===== config.mk =====
export PLATFORM = ihp-sg13g2
export DESIGN_NAME = fetch_stage
export DESIGN_NICKNAME = d
export VERILOG_FILES = /design/src/rtl/fetch_stage.sv
export SDC_FILE = /design/constraint.sdc
export NUM_CORES = 1
export LEC_CHECK = 0
export ABC_AREA = 1
export BUFFER_PORTS_ARGS = -buffer_cell sg13g2_buf_4
export CAP_MARGIN = 0
export CORE_UTILIZATION = 39
export CTS_BUF_LIST = sg13g2_buf_8 sg13g2_buf_16
export DETAILED_ROUTE_END_ITERATION = 8
export GPL_ROUTABILITY_DRIVEN = 0
export PLACE_DENSITY_LB_ADDON = 0.15
export SYNTH_ARGS = -nofsm -noshare
export SYNTH_HDL_FRONTEND = slang
export SYNTH_SLANG_ARGS = --single-unit

===== constraint.sdc =====
create_clock -name clk_i -period 2.8 [get_ports clk_i]
set_input_delay 0.7 -clock clk_i [delete_from_list [all_inputs] [get_ports clk_i]]
set_output_delay 0.7 -clock clk_i [all_outputs]
set_load 0.05 [all_outputs]

===== src/rtl/fetch_stage.sv =====
// Instruction fetch stage: issues word requests to instruction memory, tracks
// in-flight responses, and presents fetched instructions in order to IF/ID.
module fetch_stage #(
    parameter logic [31:0] RESET_PC  = 32'h0000_0000,
    parameter logic [31:0] NOP_INSTR = 32'h0000_0013
) (
    input  logic        clk_i,
    input  logic        rst_i,
    input  logic        stall_f,
    input  logic        redirect_i,
    input  logic [31:0] redirect_pc_i,
    output logic        imem_req_o,
    output logic [31:0] imem_addr_o,
    input  logic        imem_gnt_i,
    input  logic        imem_rvalid_i,
    input  logic [31:0] imem_rdata_i,
    output logic [31:0] pc_f,
    output logic [31:0] instr_f,
    output logic [31:0] pc_next_f,
    output logic        valid_f
);

    logic [31:0] fetch_pc_q, fetch_pc_d;
    logic [1:0]  out_cnt_q, out_cnt_d;
    logic [1:0]  disc_cnt_q, disc_cnt_d;
    logic [1:0]  buf_cnt_q, buf_cnt_d;
    logic        buf_rd_q, buf_rd_d;
    logic        buf_wr_q, buf_wr_d;
    logic        pcf_rd_q, pcf_rd_d;
    logic        pcf_wr_q, pcf_wr_d;

    logic [31:0] buf_pc_q [2];
    logic [31:0] buf_pc_d [2];
    logic [31:0] buf_instr_q [2];
    logic [31:0] buf_instr_d [2];
    logic [31:0] pcf_q [2];
    logic [31:0] pcf_d [2];

    logic [31:0] redirect_pc;
    logic [31:0] head_pc;
    logic [2:0]  inflight;
    logic [2:0]  occupancy;
    logic        pop;
    logic        issue;
    logic        resp;
    logic        drop;
    logic        push;

    assign redirect_pc = redirect_pc_i & 32'hFFFF_FFFC;
    assign head_pc     = buf_pc_q[buf_rd_q];

    assign valid_f   = (buf_cnt_q != 2'd0);
    assign pc_f      = valid_f ? head_pc : 32'h0000_0000;
    assign instr_f   = valid_f ? buf_instr_q[buf_rd_q] : NOP_INSTR;
    assign pc_next_f = valid_f ? head_pc + 32'd4 : 32'h0000_0000;

    assign pop = valid_f & ~stall_f;

    // Requests are limited so every granted fetch already owns a buffer slot.
    assign inflight   = {1'b0, out_cnt_q} + {1'b0, disc_cnt_q};
    assign occupancy  = {1'b0, out_cnt_q} + {1'b0, buf_cnt_q} - {2'b00, pop};
    assign imem_req_o = ~rst_i & (inflight < 3'd2) & (occupancy < 3'd2);
    assign imem_addr_o = redirect_i ? redirect_pc : fetch_pc_q;

    assign issue = imem_req_o & imem_gnt_i;
    assign resp  = imem_rvalid_i & (inflight != 3'd0);
    assign drop  = resp & (disc_cnt_q != 2'd0);
    assign push  = resp & (disc_cnt_q == 2'd0) & ~redirect_i;

    always_comb begin
        fetch_pc_d  = fetch_pc_q;
        out_cnt_d   = out_cnt_q;
        disc_cnt_d  = disc_cnt_q;
        buf_cnt_d   = buf_cnt_q;
        buf_rd_d    = buf_rd_q;
        buf_wr_d    = buf_wr_q;
        pcf_rd_d    = pcf_rd_q;
        pcf_wr_d    = pcf_wr_q;
        buf_pc_d    = buf_pc_q;
        buf_instr_d = buf_instr_q;
        pcf_d       = pcf_q;

        if (issue) begin
            pcf_d[pcf_wr_q] = imem_addr_o;
            pcf_wr_d        = ~pcf_wr_q;
            fetch_pc_d      = imem_addr_o + 32'd4;
        end else if (redirect_i) begin
            fetch_pc_d = redirect_pc;
        end

        if (resp) begin
            pcf_rd_d = ~pcf_rd_q;
        end

        if (redirect_i) begin
            // Everything still in flight becomes stale; a response consumed now is already gone.
            disc_cnt_d = out_cnt_q + disc_cnt_q - {1'b0, resp};
            out_cnt_d  = {1'b0, issue};
            buf_cnt_d  = 2'd0;
            buf_rd_d   = 1'b0;
            buf_wr_d   = 1'b0;
        end else begin
            disc_cnt_d = disc_cnt_q - {1'b0, drop};
            out_cnt_d  = out_cnt_q + {1'b0, issue} - {1'b0, push};
            if (push) begin
                buf_pc_d[buf_wr_q]    = pcf_q[pcf_rd_q];
                buf_instr_d[buf_wr_q] = imem_rdata_i;
                buf_wr_d              = ~buf_wr_q;
            end
            if (pop) begin
                buf_rd_d = ~buf_rd_q;
            end
            buf_cnt_d = buf_cnt_q + {1'b0, push} - {1'b0, pop};
        end
    end

    always_ff @(posedge clk_i) begin
        if (rst_i) begin
            fetch_pc_q <= RESET_PC;
            out_cnt_q  <= 2'd0;
            disc_cnt_q <= 2'd0;
            buf_cnt_q  <= 2'd0;
            buf_rd_q   <= 1'b0;
            buf_wr_q   <= 1'b0;
            pcf_rd_q   <= 1'b0;
            pcf_wr_q   <= 1'b0;
        end else begin
            fetch_pc_q <= fetch_pc_d;
            out_cnt_q  <= out_cnt_d;
            disc_cnt_q <= disc_cnt_d;
            buf_cnt_q  <= buf_cnt_d;
            buf_rd_q   <= buf_rd_d;
            buf_wr_q   <= buf_wr_d;
            pcf_rd_q   <= pcf_rd_d;
            pcf_wr_q   <= pcf_wr_d;
        end
    end

    // Storage arrays carry no reset; the counters decide what is meaningful.
    always_ff @(posedge clk_i) begin
        buf_pc_q    <= buf_pc_d;
        buf_instr_q <= buf_instr_d;
        pcf_q       <= pcf_d;
    end

    a_no_push_when_full: assert property (@(posedge clk_i) disable iff (rst_i)
        !(push && buf_cnt_q == 2'd2));

    a_inflight_bounded: assert property (@(posedge clk_i) disable iff (rst_i)
        inflight <= 3'd2);

    a_rvalid_expected: assert property (@(posedge clk_i) disable iff (rst_i)
        !(imem_rvalid_i && inflight == 3'd0));

    a_addr_hold: assert property (@(posedge clk_i) disable iff (rst_i)
        (imem_req_o && !imem_gnt_i && !redirect_i) |=>
        (redirect_i || imem_addr_o == $past(imem_addr_o)));

endmodule


==> results.py, run 1 <==
metrics = {
    "grt": {
        "antenna_found_initial": 0,
        "grt_pass1_wl_um": 66400,
        "grt_pass1_vias": 10481,
        "grt_max_degree": 9,
        "grt-ovfl-total": 0,
        "track_usage_pct": 7.63,
    },
    "logic_synthesis": {
        "synth_top_area_cell": "dfrbpq_1",
        "synth_area_um2": 21500,
        "ys_warn_count": 1,
        "netlist_instances": 1394,
        "yosys_register_bits": 234,
        "ys_seq_area_share_pct": 53.3,
        "synth.avg_cell_area_um2": 15.4,
        "synth_cell_type_count": 31,
        "synth_top_area_share_pct": 53.3,
        "synth_area_leaders": "dfrbpq_1 53%, o21ai_1 8.5%, nand2_1 6.7%",
    },
    "clock_tree": {
        "path_clk_slew_ns": 0.03,
        "clkLatencyLatePin_ns": 0.29,
        "cts_tree": "done",
        "cts_buffer_depth": 3,
        "clock-sinks": 234,
        "cts_buffers": 39,
        "htree_num_levels": 3,
        "clock-root-buffer": "buf_8",
    },
    "final_layout": {
        "nFillCells": 3085,
        "num_antenna_cells": 0,
        "post-route-util_pct": 53.2,
        "drive_above_1_share_pct": 16.0,
        "nets": 2030,
        "syn_to_final_growth_pct": 33.7,
    },
    "die": {
        "coreArea_um2": 54000,
        "dieArea_um2": 72800,
        "start_util_pct": 39.8,
        "num_io_pins": 200,
        "nWellTaps": 0,
        "die_w_um": 270,
        "row_count": 61,
        "die_y_um": 270,
    },
    "worst_setup_path": {
        "cp_slowest_cell": "dfrbpq_2",
        "arrival_ns": 2.46,
        "worstSetupStartpoint": "buf_rd_q",
        "crit_required_ns": 2.10,
        "crit_type": "reg -> out",
        "startpoint_type": "register",
        "rr_worst_depth": 16,
        "cpMostUsedCell": "nor3_2",
        "cp_num_buf_inv": 5,
        "setup.worst_path.end": "pc_next_f[29]",
        "cp-end-kind": "primary output",
        "path_cells": "buf_8, nand2b_2, nand2_2, nor3_2, nand4_1, nor3_2, nand4_1, buf_2, nor3_2, nand4_1, buf_2, nor3_2, nand3_1, nor2_2, nand2_2, buf_1, o21ai_1, nand2_2, buf_8",
        "path_delay_family": "simple AND/OR/NAND/NOR gates",
        "worst-path-max-fanout": 8,
        "r2r_end": "fetch_pc_q[26]",
        "critPathMaxStageDelay_ns": 0.25,
        "crit_cells": 19,
        "r2r_slack_ns": 0.50,
        "r2r-start": "buf_cnt_q[0]",
    },
    "drt": {
        "routedWlPerCell_um": 21.8,
        "drt-metal2-wl_um": 21800,
        "viasPerCell": 5.03,
        "drc": 0,
        "top_layer": "Metal5",
        "final_antenna_net_count": 0,
        "dr_wl_metal4_um": 346,
        "num_vias": 9870,
        "first_iter_violations": 430,
        "wl_metal3_um": 20700,
        "drt_wl_total_um": 42800,
        "firstDrtPassIters": 4,
    },
    "timing": {
        "clock_skew_ns": 0.00699,
        "fin_ws_ns": -0.357,
        "worst_slew_pin_slew_ns": 0.320,
        "post-route-period-util_pct": 113,
        "fin_tns_setup_ns": -2.92,
        "rsz0062_at_grt": "true",
        "finalHoldViolCount": 0,
        "fmax_mhz": 317,
        "drv_slew": 0,
        "whs_ns": 0.277,
        "period_minus_slack_ns": 3.16,
        "drv_fanout": 0,
        "slew_headroom_pct": 87.3,
        "setup_viol": 13,
    },
    "outcome": {
        "outcome": "complete, but fails checks",
        "violations": "negative setup slack",
    },
    "pwr": {
        "irDropWorstVdd_uv": 11800,
        "p_leak_nw": 1760,
        "finalPower_w": 0.0104,
        "power_density_nw_per_um2": 361,
    },
    "place": {
        "dp_hpwl_um": 34600,
        "port-buffer-count": 197,
    },
    "worst_hold_path": {
        "hold_path_class": "reg -> reg",
    },
    "job": {
        "drv_cap": 0,
    },
}
[metrics by stage]
step	setup WS (ns)	cells	area (um2)
after global placement	-0.180	1913	26800
after detailed placement	-0.226	1913	26800
after floorplan	-0.142	1627	23200
final	-0.357	1961	28800
after global routing	-0.631	1961	28800
after CTS	-0.384	1957	28600
[timing repair]
item / in CTS / in global routing
pin swaps: 5 / 6
setup buffers: 3 / 4
setup endpoints to repair: 17 / 20
gates resized for setup: 21 / 17
hold buffers: 0 / 0
[synth_stat cells]
library cell and number:
nor3_2 7, mux2_1 71, buf_4 1, nand2_1 199, nor4_1 2, nand3_1 17, dfrbpq_1 234, a21o_1 2
and3_1 3, buf_2 1, xnor2_1 7, a21oi_1 81, nand2b_1 60, buf_16 2, nand4_1 5, inv_16 1
nand2b_2 1, nor2b_1 8, nand2_2 12, xor2_1 2, a221oi_1 2, nor3_1 46, tiehi 1, buf_1 83
nor2b_2 1, inv_1 172, o21ai_1 201, and2_1 14, a21oi_2 1, nor2_2 3, nor2_1 154
[layer usage]
metal   GRT usage (%)  vias up
Metal5              0        -
Metal4         0.0236        2
Metal3           13.6       82
Metal2           17.2     4233
Metal1              -     5553
[cells in the final DEF, fill, tap and decap left out, drive strengths merged, types with 7 or more instances in the layout]
cell type,count
nand2,211
buf,421
inv,173
nor3,53
nand3,17
dfrbpq,234
nand2b,61
mux2,71
nor2,157
a21oi,82
xnor2,7
and2,14
tiehi,234
nor2b,9
o21ai,201
[tightest hold or removal path, cell delays in order (launching register included)]
cell	delay [ns]
dfrbpq_1	0.16
inv_1	0.04
nor2_1	0.03
[state kept, by name (all words and copies together) (netlist names)]
register and flops:
disc_cnt_q 2, out_cnt_q 2, pcf_q 64, buf_instr_q 64
pcf_wr_q 1, buf_wr_q 1, fetch_pc_q 32, buf_cnt_q 2
buf_rd_q 1, buf_pc_q 64, pcf_rd_q 1
[kinds of logic (layout without fill, tap and decap cells)]
| logic type | after synthesis | after routing | synth area share (%) |
|---|---|---|---|
| AND/OR/NAND/NOR | 532 | 532 | 20.0 |
| multiplexers | 71 | 71 | 5.99 |
| AO/OA/AOI/OAI | 287 | 287 | 12.2 |
| buffers and inverters | 260 | 594 | 7.85 |
| XOR/XNOR | 9 | 9 | 0.608 |
| flip-flops | 234 | 234 | 53.3 |
| other | 1 | 234 | 0.0338 |
[power breakdown]
| group | switching (W) | internal, W | total (W) |
|---|---|---|---|
| logic | 0.000962 | 0.000634 | 0.00160 |
| registers | 0.000180 | 0.00564 | 0.00582 |
| clock network | 0.00101 | 0.00194 | 0.00295 |
| total | 0.00215 | 0.00822 | 0.0104 |
[cell type report]
cell class                      count  area, um2  area share [%]
Multi-Input combinational cell    899       8440            29.4
Timing Repair Buffer              379       4460            15.5
Sequential cell                   234      11500            39.9
Clock buffer                       42       1710            5.94
Tie cell                          234       1700            5.91
Inverter                          173        973            3.38
[worst min-delay path by stage]
| stage | startpoint | endpoint | slack [ns] | depth (start not counted) |
|---|---|---|---|---|
| after floorplan | fetch_pc_q[0] | fetch_pc_q[0] | 0.25 | 2 |
| after global placement | fetch_pc_q[0] | fetch_pc_q[0] | 0.27 | 2 |
| after detailed placement | fetch_pc_q[0] | fetch_pc_q[0] | 0.27 | 2 |
| after CTS | fetch_pc_q[0] | fetch_pc_q[0] | 0.28 | 2 |
| after global routing | fetch_pc_q[0] | fetch_pc_q[0] | 0.30 | 2 |
| final | fetch_pc_q[0] | fetch_pc_q[0] | 0.28 | 2 |
Note: power is estimated with default switching activity, not from simulation.
==> inputs of run 2 (changes only) <==
--- a/config.mk
+++ b/config.mk
@@ -9,4 +9,5 @@
 export BUFFER_PORTS_ARGS = -buffer_cell sg13g2_buf_4
 export CAP_MARGIN = 0
+export CORE_MARGIN = 20
 export CORE_UTILIZATION = 39
 export CTS_BUF_LIST = sg13g2_buf_8 sg13g2_buf_16
==> constraint.sdc (replaced) <==
create_clock -name clk_i -period 2.8 [get_ports clk_i]
set_input_delay 0.28 -clock clk_i [delete_from_list [all_inputs] [get_ports clk_i]]
set_output_delay 0.28 -clock clk_i [all_outputs]
set_load 0.05 [all_outputs]
==> results.py, run 2 (synthesis results as in run 1) <==
metrics = {
    "outcome": {
        "outcome": "complete, but fails checks",
        "violations": "negative setup slack",
    },
    "timing": {
        "drv_fanout": 0,
        "post-route-period-util_pct": 101,
        "drv_slew": 0,
        "slew_headroom_pct": 79.1,
        "fin_tns_setup_ns": -0.0669,
        "period_minus_slack_ns": 2.83,
        "finalHoldViolCount": 0,
        "fin_ws_ns": -0.0321,
        "fmax_mhz": 353,
        "worst_slew_pin_slew_ns": 0.524,
        "clock_skew_ns": 0.00581,
        "rsz0062_at_grt": "true",
        "setup_viol": 3,
    },
    "clock_tree": {
        "cts_buffer_depth": 3,
        "htree_num_levels": 3,
        "cts_buffers": 39,
        "clkLatencyLatePin_ns": 0.29,
        "clock-sinks": 234,
        "cts-hold-fix-buffers": 0,
        "path_clk_slew_ns": 0.03,
        "clock-root-buffer": "buf_8",
        "cts_tree": "done",
    },
    "drt": {
        "drc": 0,
        "drt_wl_total_um": 44200,
        "num_vias": 9897,
        "first_iter_violations": 354,
        "routedWlPerCell_um": 22.6,
        "final_antenna_net_count": 0,
        "dr_wl_metal4_um": 481,
        "firstDrtPassIters": 4,
        "wl_metal3_um": 21200,
        "drt-metal2-wl_um": 22500,
        "viasPerCell": 5.06,
    },
    "final_layout": {
        "mostFrequentLayoutCells": "234 x tiehi, 233 x dfrbpq_1, 201 x o21ai_1, 193 x nand2_1, 191 x buf_4",
        "syn_to_final_growth_pct": 33.4,
        "reg.largest.list": "buf_instr_q (64), buf_pc_q (64), pcf_q (64)",
        "stdcell_area_um2": 28700,
        "multi_input_area_um2": 8440,
        "drive_above_1_share_pct": 15.9,
        "layout.cells.non_filler": 1957,
        "nets": 2026,
        "final_common_cell": "tiehi",
        "num_antenna_cells": 0,
        "nFillCells": 3069,
        "regArea_um2": 11500,
    },
    "place": {
        "dp_hpwl_um": 35100,
        "port-buffer-count": 197,
        "postPlaceCellArea_um2": 26400,
        "dp_cells": 1863,
    },
    "worst_setup_path": {
        "crit_type": "reg -> out",
        "path_cells": "buf_8, inv_16, nand2_2, nand2_2, nand2_2, nor3_2, nand4_1, nor3_2, nand4_1, buf_2, nor3_2, nand4_1, buf_2, nor3_2, nand3_1, buf_4, nor2_2, nand2_2, buf_2, nor2_2, nor2_1, nor2_2, buf_8",
        "startpoint_type": "register",
        "cp-end-kind": "primary output",
        "cp_slowest_cell": "dfrbpq_2",
        "critPathMaxStageDelay_ns": 0.19,
        "arrival_ns": 2.55,
        "crit_required_ns": 2.52,
        "worst-path-max-fanout": 6,
    },
    "pwr": {
        "irDropWorstVdd_uv": 7770,
        "power_density_nw_per_um2": 364,
        "p_leak_nw": 1760,
    },
    "die": {
        "dieArea_um2": 75500,
        "coreArea_um2": 54000,
        "row_count": 61,
        "start_util_pct": 39.8,
        "nWellTaps": 0,
        "die_y_um": 275,
        "die_w_um": 275,
        "num_io_pins": 200,
    },
    "worst_hold_path": {
        "hold_path_class": "in -> reg",
    },
    "job": {
        "drv_cap": 0,
    },
    "grt": {
        "grt-ovfl-total": 0,
        "grt_max_degree": 9,
        "grt_pass1_wl_um": 69100,
        "track_usage_pct": 7.67,
        "antenna_found_initial": 0,
        "grt_pass1_vias": 10581,
    },
}
-- run 2: report_power, final --
group / switching (W) / internal [W]
combinational: 0.000992 / 0.000663
clock: 0.00101 / 0.00194
sequential: 0.000181 / 0.00564
-- run 2: critical path: cells and delay by family (launching register included) --
kind | cells | cell delay (ns)
and+or+nand+nor | 16 | 1.43
buffers and inverters | 7 | 0.66
DFF | 1 | 0.19
-- run 2: layout make-up --
cell class / instances / area share (%)
Tie cell: 234 / 5.92
Multi-Input combinational cell: 899 / 29.4
Clock buffer: 42 / 5.96
Sequential cell: 234 / 40.0
Timing Repair Buffer: 375 / 15.3
Inverter: 173 / 3.40
-- run 2: path summary, 6_finish.rpt --
kind | startpoint | endpoint | slack [ns] | cells after the start
max | buf_rd_q | pc_next_f[28] | -0.03 | 23
min reg2reg | fetch_pc_q[0] | fetch_pc_q[0] | 0.27 | 2
max reg2reg | buf_cnt_q[0] | fetch_pc_q[20] | 0.38 | 20
min | rst_i | fetch_pc_q[16] | 0.14 | 2
-- run 2: repair_timing --
action	in CTS	in global routing
pin swaps	6	17
setup buffers	62	9
gates resized for setup	13	29
setup endpoints to repair	7	18
-- run 2: metrics by stage --
stage	power, W	setup slack [ns]	hold WS (ns)	utilization (%)
6_report	0.0104	-0.0321	0.144	53.1
5_1_grt	0.0109	-0.278	0.113	53.1
4_1_cts	0.0105	-0.0561	0.118	53.0
3_5_place_dp	0.00739	0.112	0.270	48.8
3_3_place_gp	0.00734	0.160	0.266	48.8
2_1_floorplan	0.00688	0.0848	0.254	-
-- run 2: layer usage --
metal | global-route usage (%) | vias up | part of all wire [%]
Metal2 | 17.6 | 4271 | 51
Metal4 | 0.125 | 0 | 1.1
Metal1 | - | 5547 | -
Metal5 | 0 | - | 0
Metal3 | 13.4 | 79 | 48
==> inputs of run 3 (changes only) <==
Settings changed: CORE_UTILIZATION 39 to 25.
==> results.py, run 3 (synthesis results as in run 1) <==
metrics = {
    "outcome": {
        "outcome": "complete, but fails checks",
        "violations": "negative setup slack",
    },
    "worst_setup_path": {
        "arrival_ns": 2.69,
        "cpMostUsedCell": "nor3_2",
        "path_delay_family": "simple AND/OR/NAND/NOR gates",
        "crit_type": "reg -> out",
        "worst-path-max-fanout": 7,
        "cp_num_buf_inv": 7,
        "path_cells": "buf_8, inv_16, nand2_2, o21ai_1, nor3_2, nand4_1, nor3_2, nand4_1, buf_2, nor3_2, nand4_1, nor3_2, nand3_1, buf_4, buf_8, nor3_2, buf_2, nor2_2, nor3_2, buf_8",
        "critPathMaxStageDelay_ns": 0.22,
        "cp-end-kind": "primary output",
        "crit_required_ns": 2.52,
        "cp_slowest_cell": "dfrbpq_2",
        "startpoint_type": "register",
    },
    "pwr": {
        "switchingPower_w": 0.00229,
        "finalPower_w": 0.0108,
        "pwr-share-clk_pct": 30.3,
        "intPower_w": 0.00850,
        "switching_share_pct": 21.2,
        "p_leak_nw": 3600,
        "power_density_nw_per_um2": 370,
        "irDropWorstVdd_uv": 3540,
        "combinationalPowerShare_pct": 15.8,
        "p_seq_share_pct": 53.9,
    },
    "drt": {
        "drt-metal2-wl_um": 23700,
        "first_iter_violations": 303,
        "drc": 0,
        "dr_wl_metal4_um": 632,
        "routedWlPerCell_um": 24.9,
        "firstDrtPassIters": 4,
        "wl_metal3_um": 25000,
        "final_antenna_net_count": 0,
        "viasPerCell": 5.06,
        "drt_wl_total_um": 49300,
        "num_vias": 10025,
    },
    "clock_tree": {
        "htree_num_levels": 3,
        "clock-root-buffer": "buf_16",
        "path_clk_slew_ns": 0.02,
        "cts_buffers": 39,
        "cts_buffer_depth": 3,
        "clkLatencyLatePin_ns": 0.26,
        "clock-sinks": 234,
        "cts-hold-fix-buffers": 0,
        "cts_tree": "done",
    },
    "timing": {
        "fmax_mhz": 337,
        "slew_headroom_pct": 80.5,
        "fin_ws_ns": -0.167,
        "period_minus_slack_ns": 2.97,
        "clock_skew_ns": 0.00412,
        "post-route-period-util_pct": 106,
        "rsz0062_at_grt": "true",
        "worst_slew_pin_slew_ns": 0.489,
        "drv_fanout": 0,
        "finalHoldViolCount": 0,
        "drv_slew": 0,
        "setup_viol": 7,
    },
    "die": {
        "dieArea_um2": 111000,
        "nWellTaps": 0,
        "num_io_pins": 200,
        "die_y_um": 333,
        "coreArea_um2": 84100,
        "start_util_pct": 25.6,
        "die_w_um": 333,
        "row_count": 76,
    },
    "grt": {
        "antenna_found_initial": 0,
        "grt_pass1_vias": 10818,
        "grt_pass1_wl_um": 74800,
        "grt-ovfl-total": 0,
        "track_usage_pct": 5.78,
        "grt_max_degree": 9,
    },
    "final_layout": {
        "stdcell_area_um2": 29100,
        "nets": 2050,
        "mostFrequentLayoutCells": "234 x tiehi, 233 x dfrbpq_1, 201 x o21ai_1, 193 x nand2_1, 191 x buf_4",
        "final_common_cell": "tiehi",
        "layout.cells.non_filler": 1981,
        "syn_to_final_growth_pct": 35.4,
        "drive_above_1_share_pct": 16.4,
        "nFillCells": 5502,
        "reg.largest.list": "buf_instr_q (64), buf_pc_q (64), pcf_q (64)",
        "num_antenna_cells": 0,
    },
    "job": {
        "drv_cap": 0,
    },
    "place": {
        "dp_hpwl_um": 39300,
        "dpl_worst_slack_ns": -0.0161,
        "port-buffer-count": 197,
        "dp_cells": 1880,
        "postPlaceCellArea_um2": 26500,
    },
    "worst_hold_path": {
        "hold_path_class": "in -> reg",
    },
}
==> run 3: cell types whose count changed in the layout (fill, tap and decap cells not counted), moves of 2 or more <==
cell,change
inv_1,-2
buf_8,-6
nor2_1,-2
nor2_2,+2
buf_16,+9
buf_1,+14
buf_2,+7
==> run 3: power by group through the flow <==
stage          combinational [W]  sequential, W  clock [W]
5_1_grt                  0.00194        0.00588    0.00347
4_1_cts                  0.00169        0.00583    0.00334
3_5_place_dp             0.00159        0.00586          0
6_report                 0.00170        0.00582    0.00326
2_1_floorplan            0.00108        0.00580          0
3_3_place_gp             0.00156        0.00585          0
==> run 3: final timing paths <==
path,startpoint,depth (start not counted),end,slack (ns)
min reg2reg,fetch_pc_q[0],2,fetch_pc_q[0],0.27
min,imem_rdata_i[30],3,buf_instr_q[62],0.19
max,buf_rd_q,20,pc_next_f[27],-0.17
max reg2reg,buf_cnt_q[0],20,fetch_pc_q[20],0.42
==> run 3: repair_timing <==
item                                   in CTS  in global routing
pin swaps                                  11                 19
gates resized for setup                    25                 29
gates cloned                                0                  0
endpoints found under the hold margin       0                  0
setup buffers                              50                 28
setup endpoints to repair                  10                 15
==> run 3: metal layers <==
| layer | global-route usage [%] | share of wire (%) | vias to the layer above |
|---|---|---|---|
| Metal5 | 0 | 0 | - |
| Metal4 | 0.0304 | 1.3 | 0 |
| Metal3 | 10.7 | 51 | 85 |
| Metal2 | 12.5 | 48 | 4346 |
| Metal1 | - | - | 5594 |
==> run 3: final cells by class <==
cell class / instances / area [um2] / area share, %
Inverter: 173 / 982 / 3.37
Timing Repair Buffer: 399 / 4630 / 15.9
Multi-Input combinational cell: 899 / 8440 / 29.0
Sequential cell: 234 / 11500 / 39.4
Tie cell: 234 / 1700 / 5.83
Clock buffer: 42 / 1910 / 6.54
==> run 3: worst register-to-register path: stages, from the launching register on <==
cell	delay [ns]
dfrbpq_1	0.19
inv_1	0.06
nand2_1	0.08
nand2_2	0.06
o21ai_1	0.10
a21oi_2	0.12
nand2_2	0.07
nor3_2	0.12
nand2_2	0.09
nor3_2	0.11
nand2_2	0.09
nor3_2	0.14
nand2_1	0.09
nor2_1	0.14
nand2_2	0.10
nor2_1	0.14
nand2_2	0.10
nor2_1	0.12
nand2_1	0.13
nor3_1	0.11
nor3_1	0.05
==> run 3: metrics by stage <==
step / hold WS (ns) / setup TNS [ns] / util [%]
3_5_place_dp: 0.267 / -0.0374 / 31.5
2_1_floorplan: 0.254 / 0 / -
3_3_place_gp: 0.265 / 0 / 31.5
6_report: 0.188 / -0.743 / 34.6
5_1_grt: 0.145 / -3.25 / 34.6
4_1_cts: 0.139 / -1.07 / 34.4
